**src/rtl/clock_display.sv**
```systemverilog
// Six-digit multiplexed HH:MM:SS seven-segment driver with per-field blink.
// One coherent time snapshot per scan frame; all outputs registered.
module clock_display #(
  parameter int unsigned SCAN_DIV  = 1000,
  parameter int unsigned BLINK_DIV = 250000
) (
  input  logic       i_clk,
  input  logic       i_rstn,
  input  logic [5:0] i_sec,
  input  logic [5:0] i_min,
  input  logic [4:0] i_hr,
  input  logic [2:0] i_blink,
  output logic [6:0] o_seg,
  output logic       o_dp,
  output logic [5:0] o_digit_en
);

  logic [15:0] presc_q, presc_d;
  logic [2:0]  idx_q, idx_d;
  logic [5:0]  sec_q, sec_d;
  logic [5:0]  min_q, min_d;
  logic [4:0]  hr_q, hr_d;
  logic [23:0] blink_cnt_q, blink_cnt_d;
  logic        blink_ph_q, blink_ph_d;
  logic [6:0]  seg_q, seg_d;
  logic        dp_q, dp_d;
  logic [5:0]  digit_en_q, digit_en_d;

  logic        scan_tick;
  logic [5:0]  fld_val;
  logic        fld_oor;
  logic        fld_blk;
  logic [3:0]  digit;

  function automatic logic [6:0] seg_of(input logic [3:0] d);
    case (d)
      4'd0:    return 7'h3F;
      4'd1:    return 7'h06;
      4'd2:    return 7'h5B;
      4'd3:    return 7'h4F;
      4'd4:    return 7'h66;
      4'd5:    return 7'h6D;
      4'd6:    return 7'h7D;
      4'd7:    return 7'h07;
      4'd8:    return 7'h7F;
      4'd9:    return 7'h6F;
      default: return 7'h40;
    endcase
  endfunction

  assign scan_tick = (presc_q == 16'(SCAN_DIV - 1));

  always_comb begin
    presc_d     = scan_tick ? 16'd0 : presc_q + 16'd1;
    idx_d       = idx_q;
    sec_d       = sec_q;
    min_d       = min_q;
    hr_d        = hr_q;
    blink_cnt_d = blink_cnt_q + 24'd1;
    blink_ph_d  = blink_ph_q;

    if (scan_tick) begin
      if (idx_q == 3'd5) begin
        idx_d = 3'd0;
        // Frame boundary: capture all three fields together so a frame never tears.
        sec_d = i_sec;
        min_d = i_min;
        hr_d  = i_hr;
      end else begin
        idx_d = idx_q + 3'd1;
      end
    end

    if (blink_cnt_q == 24'(BLINK_DIV - 1)) begin
      blink_cnt_d = 24'd0;
      blink_ph_d  = ~blink_ph_q;
    end
  end

  always_comb begin
    fld_val = sec_q;
    fld_oor = 1'b0;
    fld_blk = 1'b0;
    case (idx_q)
      3'd0, 3'd1: begin
        fld_val = sec_q;
        fld_oor = (sec_q > 6'd59);
        fld_blk = i_blink[0];
      end
      3'd2, 3'd3: begin
        fld_val = min_q;
        fld_oor = (min_q > 6'd59);
        fld_blk = i_blink[1];
      end
      3'd4, 3'd5: begin
        fld_val = {1'b0, hr_q};
        fld_oor = (hr_q > 5'd23);
        fld_blk = i_blink[2];
      end
      default: ;
    endcase

    digit = idx_q[0] ? 4'(fld_val / 6'd10) : 4'(fld_val % 6'd10);
    seg_d = fld_oor ? 7'h40 : seg_of(digit);
    // Blank wins over the out-of-range dash; the digit strobe keeps scanning.
    if (fld_blk && !blink_ph_q) seg_d = 7'h00;

    dp_d       = (idx_q == 3'd2) || (idx_q == 3'd4);
    digit_en_d = 6'b000001 << idx_q;
  end

  always_ff @(posedge i_clk or negedge i_rstn) begin
    if (!i_rstn) begin
      presc_q     <= '0;
      idx_q       <= '0;
      sec_q       <= '0;
      min_q       <= '0;
      hr_q        <= '0;
      blink_cnt_q <= '0;
      blink_ph_q  <= 1'b1;
      seg_q       <= '0;
      dp_q        <= 1'b0;
      digit_en_q  <= '0;
    end else begin
      presc_q     <= presc_d;
      idx_q       <= idx_d;
      sec_q       <= sec_d;
      min_q       <= min_d;
      hr_q        <= hr_d;
      blink_cnt_q <= blink_cnt_d;
      blink_ph_q  <= blink_ph_d;
      seg_q       <= seg_d;
      dp_q        <= dp_d;
      digit_en_q  <= digit_en_d;
    end
  end

  assign o_seg      = seg_q;
  assign o_dp       = dp_q;
  assign o_digit_en = digit_en_q;

endmodule

```
**config.mk**
```make
export PLATFORM = ihp-sg13g2
export DESIGN_NAME = clock_display
export DESIGN_NICKNAME = d
export VERILOG_FILES = /design/src/rtl/clock_display.sv
export SDC_FILE = /design/constraint.sdc
export NUM_CORES = 1
export LEC_CHECK = 0
export BUFFER_PORTS_ARGS = -buffer_cell sg13g2_buf_2
export CORE_MARGIN = 20
export CORE_UTILIZATION = 43
export DETAILED_ROUTE_END_ITERATION = 16
export PLACE_DENSITY_LB_ADDON = 0.25
export SLEW_MARGIN = 30
export SYNTH_ARGS = -nofsm -noshare
export SYNTH_HDL_FRONTEND = slang
export SYNTH_SLANG_ARGS = --single-unit
export TNS_END_PERCENT = 5
```
**constraint.sdc**
```tcl
create_clock -name i_clk -period 2.2 [get_ports i_clk]
set_clock_uncertainty 0.2 [all_clocks]
set_input_delay 0.33 -clock i_clk [delete_from_list [all_inputs] [get_ports i_clk]]
set_output_delay 0.33 -clock i_clk [all_outputs]
set_load 0.03 [all_outputs]
```
==> results of run 1 <==
cell type report:
cell class              instances  share of cell area [%]
inverters                      16                    1.13
flip-flops and latches         75                    46.7
repair buffers                 91                    11.3
clock buffers                  17                    4.98
clock inverters                 5                   0.346
multi-input cells             238                    35.5
per-stage QoR:
| stage | std cells | hold slack [ns] | power (mW) | utilization, % | setup slack (ns) |
|---|---|---|---|---|---|
| finish | 442 | 0.0770 | 2.77 | 52.3 | 0.150 |
| global route | 442 | 0.0968 | 2.85 | 52.3 | 0.0579 |
| CTS | 439 | 0.0162 | 2.79 | 52.1 | 0.0673 |
| detailed placement | 400 | 0.0715 | 1.86 | 47.4 | 0.0848 |
| global placement | 400 | 0.0694 | 1.86 | 47.4 | 0.162 |
| floorplan | 346 | 0.0538 | 1.83 | - | 0.360 |
worst paths after layout:
path,startpoint,endpoint,slack [ns],cells after the start
max in group asynchronous,i_rstn,o_seg[1],0.89,4
min,presc_q[2],presc_q[2],0.08,1
min reg2reg,presc_q[2],presc_q[2],0.08,1
min in group asynchronous,i_rstn,blink_cnt_q[20],0.39,2
max reg2reg,idx_q[1],o_seg[1],0.15,11
max,idx_q[1],o_seg[1],0.15,11
layout by cell type, fill, tap and decap left out, types with 2 or more instances in the layout:
cell / synthesis / layout
nor2b_1: 5 / 5
buf_2: 4 / 38
nand3_1: 9 / 9
dfrbpq_1: 75 / 74
and3_1: 3 / 3
xor2_1: 16 / 16
or2_1: 4 / 4
nand2b_1: 3 / 3
nor2_1: 39 / 39
nor4_1: 7 / 7
xnor2_1: 30 / 30
a22oi_1: 5 / 5
and4_1: 2 / 2
a221oi_1: 6 / 6
and2_1: 9 / 9
dlygate4sd3_1: 0 / 18
a21oi_1: 10 / 10
inv_1: 16 / 20
nand3b_1: 3 / 3
a21o_1: 7 / 7
nand4_1: 9 / 9
nand2_1: 18 / 18
o21ai_1: 5 / 5
nor3_1: 8 / 8
buf_8: 0 / 16
buf_1: 12 / 35
mux2_1: 36 / 36
power by group through the flow:
| stage | Combinational, mW | Sequential, mW | Clock (mW) |
|---|---|---|---|
| floorplan | 0.000832 | 1.83 | 0 |
| global placement | 0.0349 | 1.83 | 0 |
| detailed placement | 0.0358 | 1.83 | 0 |
| CTS | 0.0543 | 1.81 | 0.923 |
| global route | 0.0587 | 1.81 | 0.982 |
| finish | 0.0545 | 1.81 | 0.901 |
sequential cells by signal (all words and copies together), names as in the netlist:
register / flops
hr_q: 5
blink_ph_q: 1
o_digit_en: 6
blink_cnt_q: 24
presc_q: 16
o_seg: 7
min_q: 6
sec_q: 6
o_dp: 1
idx_q: 3
worst max-delay path: cells and delay by family, from the launching register on:
kind | cells | cell delay, ns
AOI/OAI and AO/OA | 3 | 0.50
muxes | 2 | 0.24
buffers and inverters | 4 | 0.55
xor gates and xnor gates | 1 | 0.12
and+or+nand+nor | 1 | 0.06
DFF | 1 | 0.24
cells by family (layout without fill, tap and decap cells):
logic type,Yosys count,count (layout),share of synthesized area [%]
buffers and inverters,33,129,3.36
and+or+nand+nor,123,123,16.5
muxes,36,36,9.76
AOI/OAI and AO/OA,33,33,5.48
xor gates and xnor gates,46,46,9.98
DFF,75,75,54.9
timing repair:
action / CTS / global route
setup endpoints to repair: 0 / 5
setup buffers: 0 / 2
resized for setup: 0 / 2
endpoints found under the hold margin: 17 / 4
hold buffers: 17 / 1
per-layer routing:
| layer | GRT usage [%] | up-vias | wire (µm) |
|---|---|---|---|
| Metal1 | - | 1434 | - |
| Metal2 | 13.8 | 1173 | 5570 |
| Metal5 | 0 | - | 0 |
| Metal4 | 0.0680 | 0 | 120 |
| Metal3 | 8.95 | 24 | 4530 |
==> results.md, run 1 <==
* Via density at 5.95
* Fin. Hold Viols at 0
* Failing checks: fanout limit
* Unrepaired setup endpoints after global routing: false
* Int Power at 2.39 mW
* Vias at 2,631
* Post-Syn Area at 6690 µm²
* Leakage at 495 nW
* Ranking of synthesized cells by area: dfrbpq_1 55%, mux2_1 9.8%, xnor2_1 6.5%
* Clock sink count at 75
* Core box area at 15,000 µm²
* Clk pin slew, worst setup/hold paths at 0.03 ns
* Row cnt at 32
* Syn_area_per_cell at 19.3 µm²
* Final setup vio count at 0
* Fmax at 488 MHz
* GP Congestion at 0.481
* # IOs at 36
* Crit-path cells: buf_1 > mux2_1 > mux2_1 > buf_1 > buf_1 > nand2_1 > a21o_1 > a221oi_1 > inv_2 > xnor2_1 > a21oi_1
* FF/Latch Area at 3680 µm²
* Fin area at 7870 µm²
* Main synth FF type: dfrbpq_1
* Post-synth top cells: 75 x dfrbpq_1, 39 x nor2_1, 36 x mux2_1
* CP Data Arrival Time at 2.05 ns
* CP required at 2.20 ns
* Max_cap viols at 0
* Root buffer cell: buf_4
* Sw frac at 13.4%
* Routed Antenna Nets at 0
* Crit end category: register
* Antenna cell count at 0
* Top-count cell post-synth: dfrbpq_1
* Synth Instances at 346
* Fill cell count at 824
* CP peak stage delay at 0.27 ns
* Area Overhead vs Synth at 17.6%
* Pre-Repair DR Iteration Count at 4
* Logic gate share of total power at 2.0%
* Nets in the synthesized netlist at 368
* Clock share of power at 32.6%
* Area leader, netlist: dfrbpq_1
* Crit Path Max Fanout at 8
* Worst VDD drop at 5.84 mV
* Setup TNS at 0 ns
* Max Slew Vio Count at 0
* Htree depth at 4
* Overflow after GRT at 0
* Synth top area share at 54.9%
* Num CTS Buffers at 17
* Worst path most repeated cell: buf_1
* WS Path Type: register to register
* Largest net degree at the start of global routing at 17
* # Taps at 0
* Net Switching at 370 µW
* Footprint of the multi-input gates at 2790 µm²
* CTS max path bufs at 2
* Slew @ Worst Pin at 0.418 ns
* DIE AREA at 27,100 µm²
* #FFs+latches synth at 75
* Die Y-Extent at 165 µm
* Post-synthesis sequential area ratio at 54.9%
* Critical path's slowest cell: a221oi_1
* Final period util at 93.2%
* Post-DP HPWL at 7800 µm
* Outcome: finished, violations left
* Pwr dens at 352 nW/µm²
* GR Util All Layers at 5.57%
* Worst Setup Start Kind: register
* Antenna violations before repair at 0
* DRC violations left at 0
* Die width at 165 µm
* Vias in the first global route at 2,864
* Initial Util at 44.5%
* Crit path time final at 2.05 ns
* Share of cells above drive strength 1 at 13.6%
* Reg power frac at 65.5%
* Placed Area at 7130 µm²
* # port buffers at 35
* Avg WL per Cell at 23.1 µm
* DRT Wirelength at 10,200 µm
* Nets at 461
* Worst min path class: register to register
* Global-route wire length before repair at 17,200 µm
* Clock Latency Late Sink at 0.33 ns
* CTS tree: built
* Synth unique cells at 30
* Initial drt markers at 77
* Max-fanout violation count at 1
* Worst rel slew slack at 83.3%
* Synth Warn # at 1
(Power assumes the default switching activity.)
==> inputs of run 2 (changes only) <==
--- a/config.mk
+++ b/config.mk
@@ -5,6 +5,7 @@
 export SDC_FILE = /design/constraint.sdc
 export NUM_CORES = 1
 export LEC_CHECK = 0
+export ABC_AREA = 1
 export BUFFER_PORTS_ARGS = -buffer_cell sg13g2_buf_2
 export CORE_MARGIN = 20
 export CORE_UTILIZATION = 43
==> results.md, run 2 <==
* Most frequent cells in the layout: 73 x dfrbpq_1, 54 x nand2_1, 52 x inv_1, 42 x nor2_1, 38 x buf_2
* Area leader, netlist: dfrbpq_1
* Placed Area at 6960 µm² (-2.5%)
* Largest register FFs at 24 (unchanged)
* Post-Syn Area at 6470 µm² (-3.3%)
* Synth top area share at 56.8% (+1.9 points)
* GR Util All Layers at 5.44% (-0.14 points)
* Global-route wire length before repair at 16,300 µm (-4.8%)
* Crit end category: register
* Share of cells above drive strength 1 at 18.4% (+4.8 points)
* # port buffers at 35 (unchanged)
* Top-count cell post-synth: dfrbpq_1
* WS Path Type: register to register
* CTS max path bufs at 2 (unchanged)
* Post-synth top cells: 75 x dfrbpq_1, 59 x nand2_1, 49 x inv_1
* DR WL Metal4 at 100 µm (-17%)
* DRC violations left at 0 (unchanged)
* Fmax at 499 MHz (+2.4%)
* Main combinational cell family by area after synthesis: simple AND/OR/NAND/NOR gates
* Main synth FF type: dfrbpq_1
* Die Y-Extent at 163 µm (-1.3%)
* Simple-gate share of the synthesized area at 24.6% (+8.1 points)
* Final period util at 91.0% (-2.1 points)
* GP Congestion at 0.490 (+1.7%)
* Via density at 5.57 (-6.5%)
* DRT Wirelength at 10,300 µm (+0.51%)
* Overflow after GRT at 0 (unchanged)
* Max Slew Vio Count at 0 (unchanged)
* Final core occ at 54.3% (+2.0 points)
* Synth Instances at 382 (+10%)
* CP required at 2.21 ns (about the same)
* Clock Latency Late Sink at 0.33 ns (about the same)
* Synth unique cells at 23 (-23%)
* Worst Setup Start Kind: register
* Clk pin slew, worst setup/hold paths at 0.03 ns (about the same)
* Worst VDD drop at 5.28 mV (-9.6%)
* Reg-to-reg slack, setup at 0.20 ns (+0.05 ns)
* # Taps at 0 (unchanged)
* Fin area at 7790 µm² (-1.0%)
* Routed Antenna Nets at 0 (unchanged)
* R2r endpoint: blink_cnt_q[17]
* Setup TNS at 0 ns (unchanged)
* Ranking of synthesized cells by area: dfrbpq_1 57%, nand2_1 6.6%, nor2_1 5.0%
* Core box area at 14,300 µm² (-4.6%)
* Initial drt markers at 162 (+110%)
* Leakage at 453 nW (-8.4%)
* Vias in the first global route at 2,887 (+0.80%)
* FF/Latch Area at 3680 µm² (about the same)
* Fin. Hold Viols at 0 (unchanged)
* Syn_area_per_cell at 16.9 µm² (-12%)
* Compound-Gate Fraction of Synth Area at 3.31% (-2.2 points)
* Failing checks: fanout limit
* Footprint of the multi-input gates at 2550 µm² (-8.6%)
* Crit Path Max Fanout at 3 (-5)
* Nets in the synthesized netlist at 404 (+9.8%)
* # IOs at 36 (unchanged)
* Cells on worst reg2reg path at 20 (+9)
* Outcome: finished, violations left
* Final setup vio count at 0 (unchanged)
* DIE AREA at 26,500 µm² (-2.5%)
* Metal2 wire length at 5610 µm (+0.77%)
* Area Overhead vs Synth at 20.4%
* Largest Register: blink_cnt_q
* Initial Util at 45.1% (+0.62 points)
* Max_cap viols at 0 (unchanged)
* Row cnt at 31 (-3.1%)
* Post-DP HPWL at 7730 µm (-0.88%)
* Crit path time final at 2.00 ns (-0.0472 ns)
* Slew @ Worst Pin at 0.402 ns (-0.0165 ns)
* Post-synthesis mux area share at 4.77% (-5.0 points)
* Max-fanout violation count at 1 (unchanged)
* Fill cell count at 797 (-3.3%)
* Avg WL per Cell at 21.0 µm (-9.2%)
* Synth Warn # at 1 (unchanged)
* Pre-Repair DR Iteration Count at 4 (unchanged)
* Worst rel slew slack at 84.0% (+0.66 points)
* Vias at 2,723 (+3.5%)
* Worst r2r src: blink_cnt_q[0]
* CP Data Arrival Time at 2.02 ns (-0.03 ns)
* Antenna violations before repair at 0 (unchanged)
* Commonest non-fill, non-tap cell in the layout: dfrbpq_1
* WL Metal3 at 4550 µm (+0.31%)
* Post-synthesis xor/xnor area fraction at 6.06% (-3.9 points)
* Largest net degree at the start of global routing at 17 (unchanged)
* #FFs+latches synth at 75 (unchanged)
* Nets at 508 (+10%)
* Root buffer cell: buf_4
* CTS tree: built
* Worst min path class: input pin to asynchronous set/reset pin
* Clock sink count at 75 (unchanged)
* Pwr dens at 374 nW/µm² (+6.3%)
* Num CTS Buffers at 17 (unchanged)
* Antenna cell count at 0 (unchanged)
* Htree depth at 4 (unchanged)
* Post-synthesis sequential area ratio at 56.8% (+1.9 points)
* Die width at 163 µm (-1.3%)
## run 2: cell types whose count changed after synthesis, moves of 9 or more
cell     change
xor2_1      -11
nand2_2      +9
mux2_1      -19
inv_1       +33
buf_1        -9
nand2_1     +41
## run 2: metal layers
metal,share of wire [%],global-route usage [%],vias up
Metal5,0.13,0,-
Metal3,44,9.34,30
Metal1,-,-,1498
Metal2,55,12.8,1193
Metal4,0.97,0,2
## run 2: critical path, cell delays in order (launching register included)
cell and delay [ns]:
dfrbpq_1 0.21, nand2_2 0.08, nor2b_2 0.09, nand2_2 0.08
nor2_2 0.10, nand2_2 0.08, nor2_2 0.07, nand2_2 0.07
nor2_2 0.08, nand2_2 0.07, nor2_2 0.09, nand2_2 0.06
nor2_2 0.06, nand2_2 0.07, nor2_2 0.08, inv_1 0.05
nor2_2 0.07, inv_1 0.04, nor2_1 0.09, xnor2_1 0.11
nor2_1 0.04
## run 2: through the flow
stage	std cells	setup WS, ns	total power [mW]	hold slack, ns
floorplan	382	0.304	1.94	0.0460
global placement	439	0.0632	2.00	0.0593
detailed placement	439	0.00936	2.00	0.0645
CTS	478	0.0151	2.93	0.0334
global route	489	-0.00412	3.00	0.0255
finish	489	0.197	2.91	0.0403
## run 2: how the worst max path moves through the flow
stage                    from              end  slack (ns)
2_1_floorplan  blink_cnt_q[0]  blink_cnt_q[21]        0.30
3_3_place_gp         idx_q[2]         o_seg[5]        0.06
3_5_place_dp         idx_q[2]         o_seg[5]       0.009
4_1_cts              idx_q[2]         o_seg[5]        0.02
5_1_grt        blink_cnt_q[0]  blink_cnt_q[17]      -0.004
6_report       blink_cnt_q[0]  blink_cnt_q[17]        0.20
## run 2: power breakdown
| group | switching (mW) | internal (mW) |
|---|---|---|
| registers | 0.00931 | 1.85 |
| logic | 0.0797 | 0.0687 |
| clock network | 0.350 | 0.554 |
## run 2: kinds of logic (layout without fill, tap and decap cells)
family / count (synthesis) / count (layout)
DFF: 75 / 75
xor gates and xnor gates: 27 / 27
AOI/OAI and AO/OA: 23 / 23
buffers and inverters: 52 / 159
muxes: 17 / 17
and+or+nand+nor: 188 / 188
## run 2: repair_timing
item	CTS	global route
pin swaps	0	3
gates resized for setup	1	14
setup endpoints to repair	1	8
hold endpoints to repair	17	0
hold buffers	17	0
setup buffers	0	11
## run 2: cell type report
cell class | count | area share (%)
inverter | 49 | 3.47
timing repair buffer | 88 | 11.2
clock inverter | 5 | 0.349
sequential | 75 | 47.2
clock buffer | 17 | 5.03
multi-input combinational | 255 | 32.8
==> inputs of run 3 (changes only) <==
--- a/config.mk
+++ b/config.mk
@@ -6,10 +6,10 @@
 export NUM_CORES = 1
 export LEC_CHECK = 0
 export ABC_AREA = 1
-export BUFFER_PORTS_ARGS = -buffer_cell sg13g2_buf_2
 export CORE_MARGIN = 20
 export CORE_UTILIZATION = 43
 export DETAILED_ROUTE_END_ITERATION = 16
+export DONT_BUFFER_PORTS = 1
 export PLACE_DENSITY_LB_ADDON = 0.25
 export SLEW_MARGIN = 30
 export SYNTH_ARGS = -nofsm -noshare
==> constraint.sdc (replaced) <==
create_clock -name i_clk -period 1.7 [get_ports i_clk]
set_clock_uncertainty 0.2 [all_clocks]
set_input_delay 0.255 -clock i_clk [delete_from_list [all_inputs] [get_ports i_clk]]
set_output_delay 0.255 -clock i_clk [all_outputs]
set_load 0.03 [all_outputs]
==> results.md, run 3 (synthesis gave the netlist of run 2 again) <==
* Slew @ Worst Pin at 0.290 ns (-0.112 ns)
* Worst path most repeated cell: nand2_2
* Antenna violations before repair at 0 (unchanged)
* Via density at 5.53 (-0.60%)
* Fill cell count at 764 (-4.1%)
* # Taps at 0 (unchanged)
* Clock Latency Late Sink at 0.34 ns (about the same)
* Placed insts at 451 (+2.7%)
* DIE AREA at 26,500 µm² (unchanged)
* Worst VDD drop at 4.83 mV (-8.6%)
* GR Util Metal4 at 0.173% (+0.17 points)
* # port buffers at 0 (-100%)
* CTS tree: built
* CP required at 1.72 ns (-0.49 ns)
* Worst Hold Depth at 1
* Delay-heaviest family, CP: simple AND/OR/NAND/NOR gates
* Fin cells at 529 (+8.2%)
* Fin. Hold Viols at 0 (unchanged)
* Share of cells above drive strength 1 at 19.7% (+1.3 points)
* Max Slew Vio Count at 0 (unchanged)
* R2r endpoint: o_seg[0]
* DRT Wirelength at 11,500 µm (+12%)
* Overflow after GRT at 0 (unchanged)
* Die width at 163 µm (unchanged)
* Row cnt at 31 (unchanged)
* Unrepaired setup endpoints after global routing: true
* Die Y-Extent at 163 µm (unchanged)
* Htree depth at 4 (unchanged)
* WS Path Type: register to register
* Setup WS pre-CTS at -0.292 ns (-0.301 ns)
* Max-fanout violation count at 2 (+1)
* Metal3 usage at 9.54% (+0.20 points)
* Global routing usage on Metal2 at 15.6% (+2.8 points)
* Final Power at 3.81 mW (+31%)
* Nets at 548 (+7.9%)
* WP buf/inv at 3 (+1)
* Worst hold slack at 0.0783 ns (+0.0380 ns)
* Root buffer cell: buf_4
* Initial Util at 45.1% (unchanged)
* Initial drt markers at 195 (+20%)
* Crit end category: register
* CP Data Arrival Time at 1.99 ns (-0.03 ns)
* Critical path's slowest cell: dfrbpq_2
* # IOs at 36 (unchanged)
* Setup WS post-layout at -0.270 ns (-0.467 ns)
* Antenna cell count at 0 (unchanged)
* Largest register FFs at 24 (unchanged)
* Final setup vio count at 18 (+18)
* Worst min path class: register to register
* Leakage at 433 nW (-4.4%)
* Fmax at 508 MHz (+1.7%)
* Worst r2r src: idx_q[1]
* Largest Register: blink_cnt_q
* Pre-Repair DR Iteration Count at 4 (unchanged)
* GP Congestion at 0.501 (+2.3%)
* CP peak stage delay at 0.23 ns (+0.02 ns)
* Crit Path Max Fanout at 6 (+3)
* Reg-to-reg slack, setup at -0.27 ns (-0.47 ns)
* Routed Antenna Nets at 0 (unchanged)
* Pwr dens at 462 nW/µm² (+24%)
* Cells on worst reg2reg path at 17 (-15%)
* Post-DP HPWL at 7410 µm (-4.2%)
* Most Used Layer, Global Route: Metal2
* CTS max path bufs at 2 (unchanged)
* DRC violations left at 0 (unchanged)
* Num CTS Buffers at 17 (unchanged)
* Stages on worst setup path at 17 (-15%)
* Core box area at 14,300 µm² (unchanged)
* Area Overhead vs Synth at 27.5%
* Clk pin slew, worst setup/hold paths at 0.04 ns (about the same)
* Most frequent cells in the layout: 94 x buf_1, 71 x dfrbpq_1, 49 x inv_1, 34 x nand2_2, 34 x nand2_1
* Final period util at 116% (+25 points)
* Final core occ at 57.5% (+3.2 points)
* Vias at 2,928 (+7.5%)
* Outcome: finished, violations left
* Vias in the first global route at 3,036 (+5.2%)
* Global-route wire length before repair at 18,300 µm (+12%)
* GR Util All Layers at 6.15% (+0.71 points)
* Min-delay src: blink_ph_q
* Failing checks: fanout limit, setup timing
* Crit path time final at 1.97 ns (-0.0328 ns)
* Clock sink count at 75 (unchanged)
* Max_cap viols at 0 (unchanged)
* Avg WL per Cell at 21.8 µm (+3.8%)
* Worst rel slew slack at 88.5% (+4.5 points)
* Worst Setup Start Kind: register
* Commonest non-fill, non-tap cell in the layout: buf_1
* Crit-path cells: xnor2_1 > buf_2 > nand2_2 > nand2_2 > nand2_2 > nand2_2 > nand2_2 > nand3_1 > nand3_1 > nand2_2 > nand2_2 > o21ai_1 > buf_1 > nand2_2 > buf_1 > nand2_1 > a21oi_1
* Worst hold path endpoint: blink_ph_q
* Largest net degree at the start of global routing at 76 (+59)
## run 3: worst max-delay path by stage
stage                            to           start
finish                     o_seg[0]        idx_q[1]
global route               o_seg[1]        idx_q[1]
CTS                        o_seg[3]        idx_q[2]
detailed placement         o_seg[5]        idx_q[2]
global placement           o_seg[5]        idx_q[2]
floorplan           blink_cnt_q[21]  blink_cnt_q[0]
## run 3: metrics by stage
| step | area, µm² | TNS (ns) |
|---|---|---|
| 2_1_floorplan | 6470 | -1.68 |
| 3_3_place_gp | 6970 | -1.55 |
| 3_5_place_dp | 6970 | -2.11 |
| 4_1_cts | 8020 | -1.15 |
| 5_1_grt | 8250 | -5.03 |
| 6_report | 8250 | -2.52 |
## run 3: power breakdown
group	internal [mW]	total, mW	switching, mW
Sequential	2.39	2.43	0.0388
Combinational	0.0939	0.185	0.0908
Clock	0.718	1.19	0.474
## run 3: area by class of cell
cell class / count / area, µm² / share of cell area, %
flip-flops and latches: 75 / 3680 / 44.6
multi-input cells: 255 / 2680 / 32.5
repair buffers: 128 / 1190 / 14.4
clock buffers: 17 / 392 / 4.75
inverters: 49 / 279 / 3.39
clock inverters: 5 / 27.2 / 0.330
## run 3: what timing repair did
item / 4_1_cts / 5_1_grt
pin swaps: 15 / 15
hold buffers: 19 / 2
setup endpoints to repair: 16 / 25
gates resized for setup: 33 / 34
setup buffers: 29 / 10
endpoints found under the hold margin: 93 / 75
## run 3: worst reg2reg max path: stages (launching register included)
cell and delay (ns):
dfrbpq_2 0.23, xnor2_1 0.15, buf_2 0.12, nand2_2 0.06, nand2_2 0.06, nand2_2 0.07, nand2_2 0.05, nand2_2 0.07
nand3_1 0.07, nand3_1 0.14, nand2_2 0.07, nand2_2 0.06, o21ai_1 0.16, buf_1 0.12, nand2_2 0.06, buf_1 0.08
nand2_1 0.04, a21oi_1 0.05
## run 3: layer usage
layer | wire length [µm] | vias to the layer above | share of wire, %
Metal5 | 0 | - | 0
Metal4 | 378 | 0 | 3.3
Metal3 | 4800 | 62 | 42
Metal1 | - | 1582 | -
Metal2 | 6360 | 1284 | 55
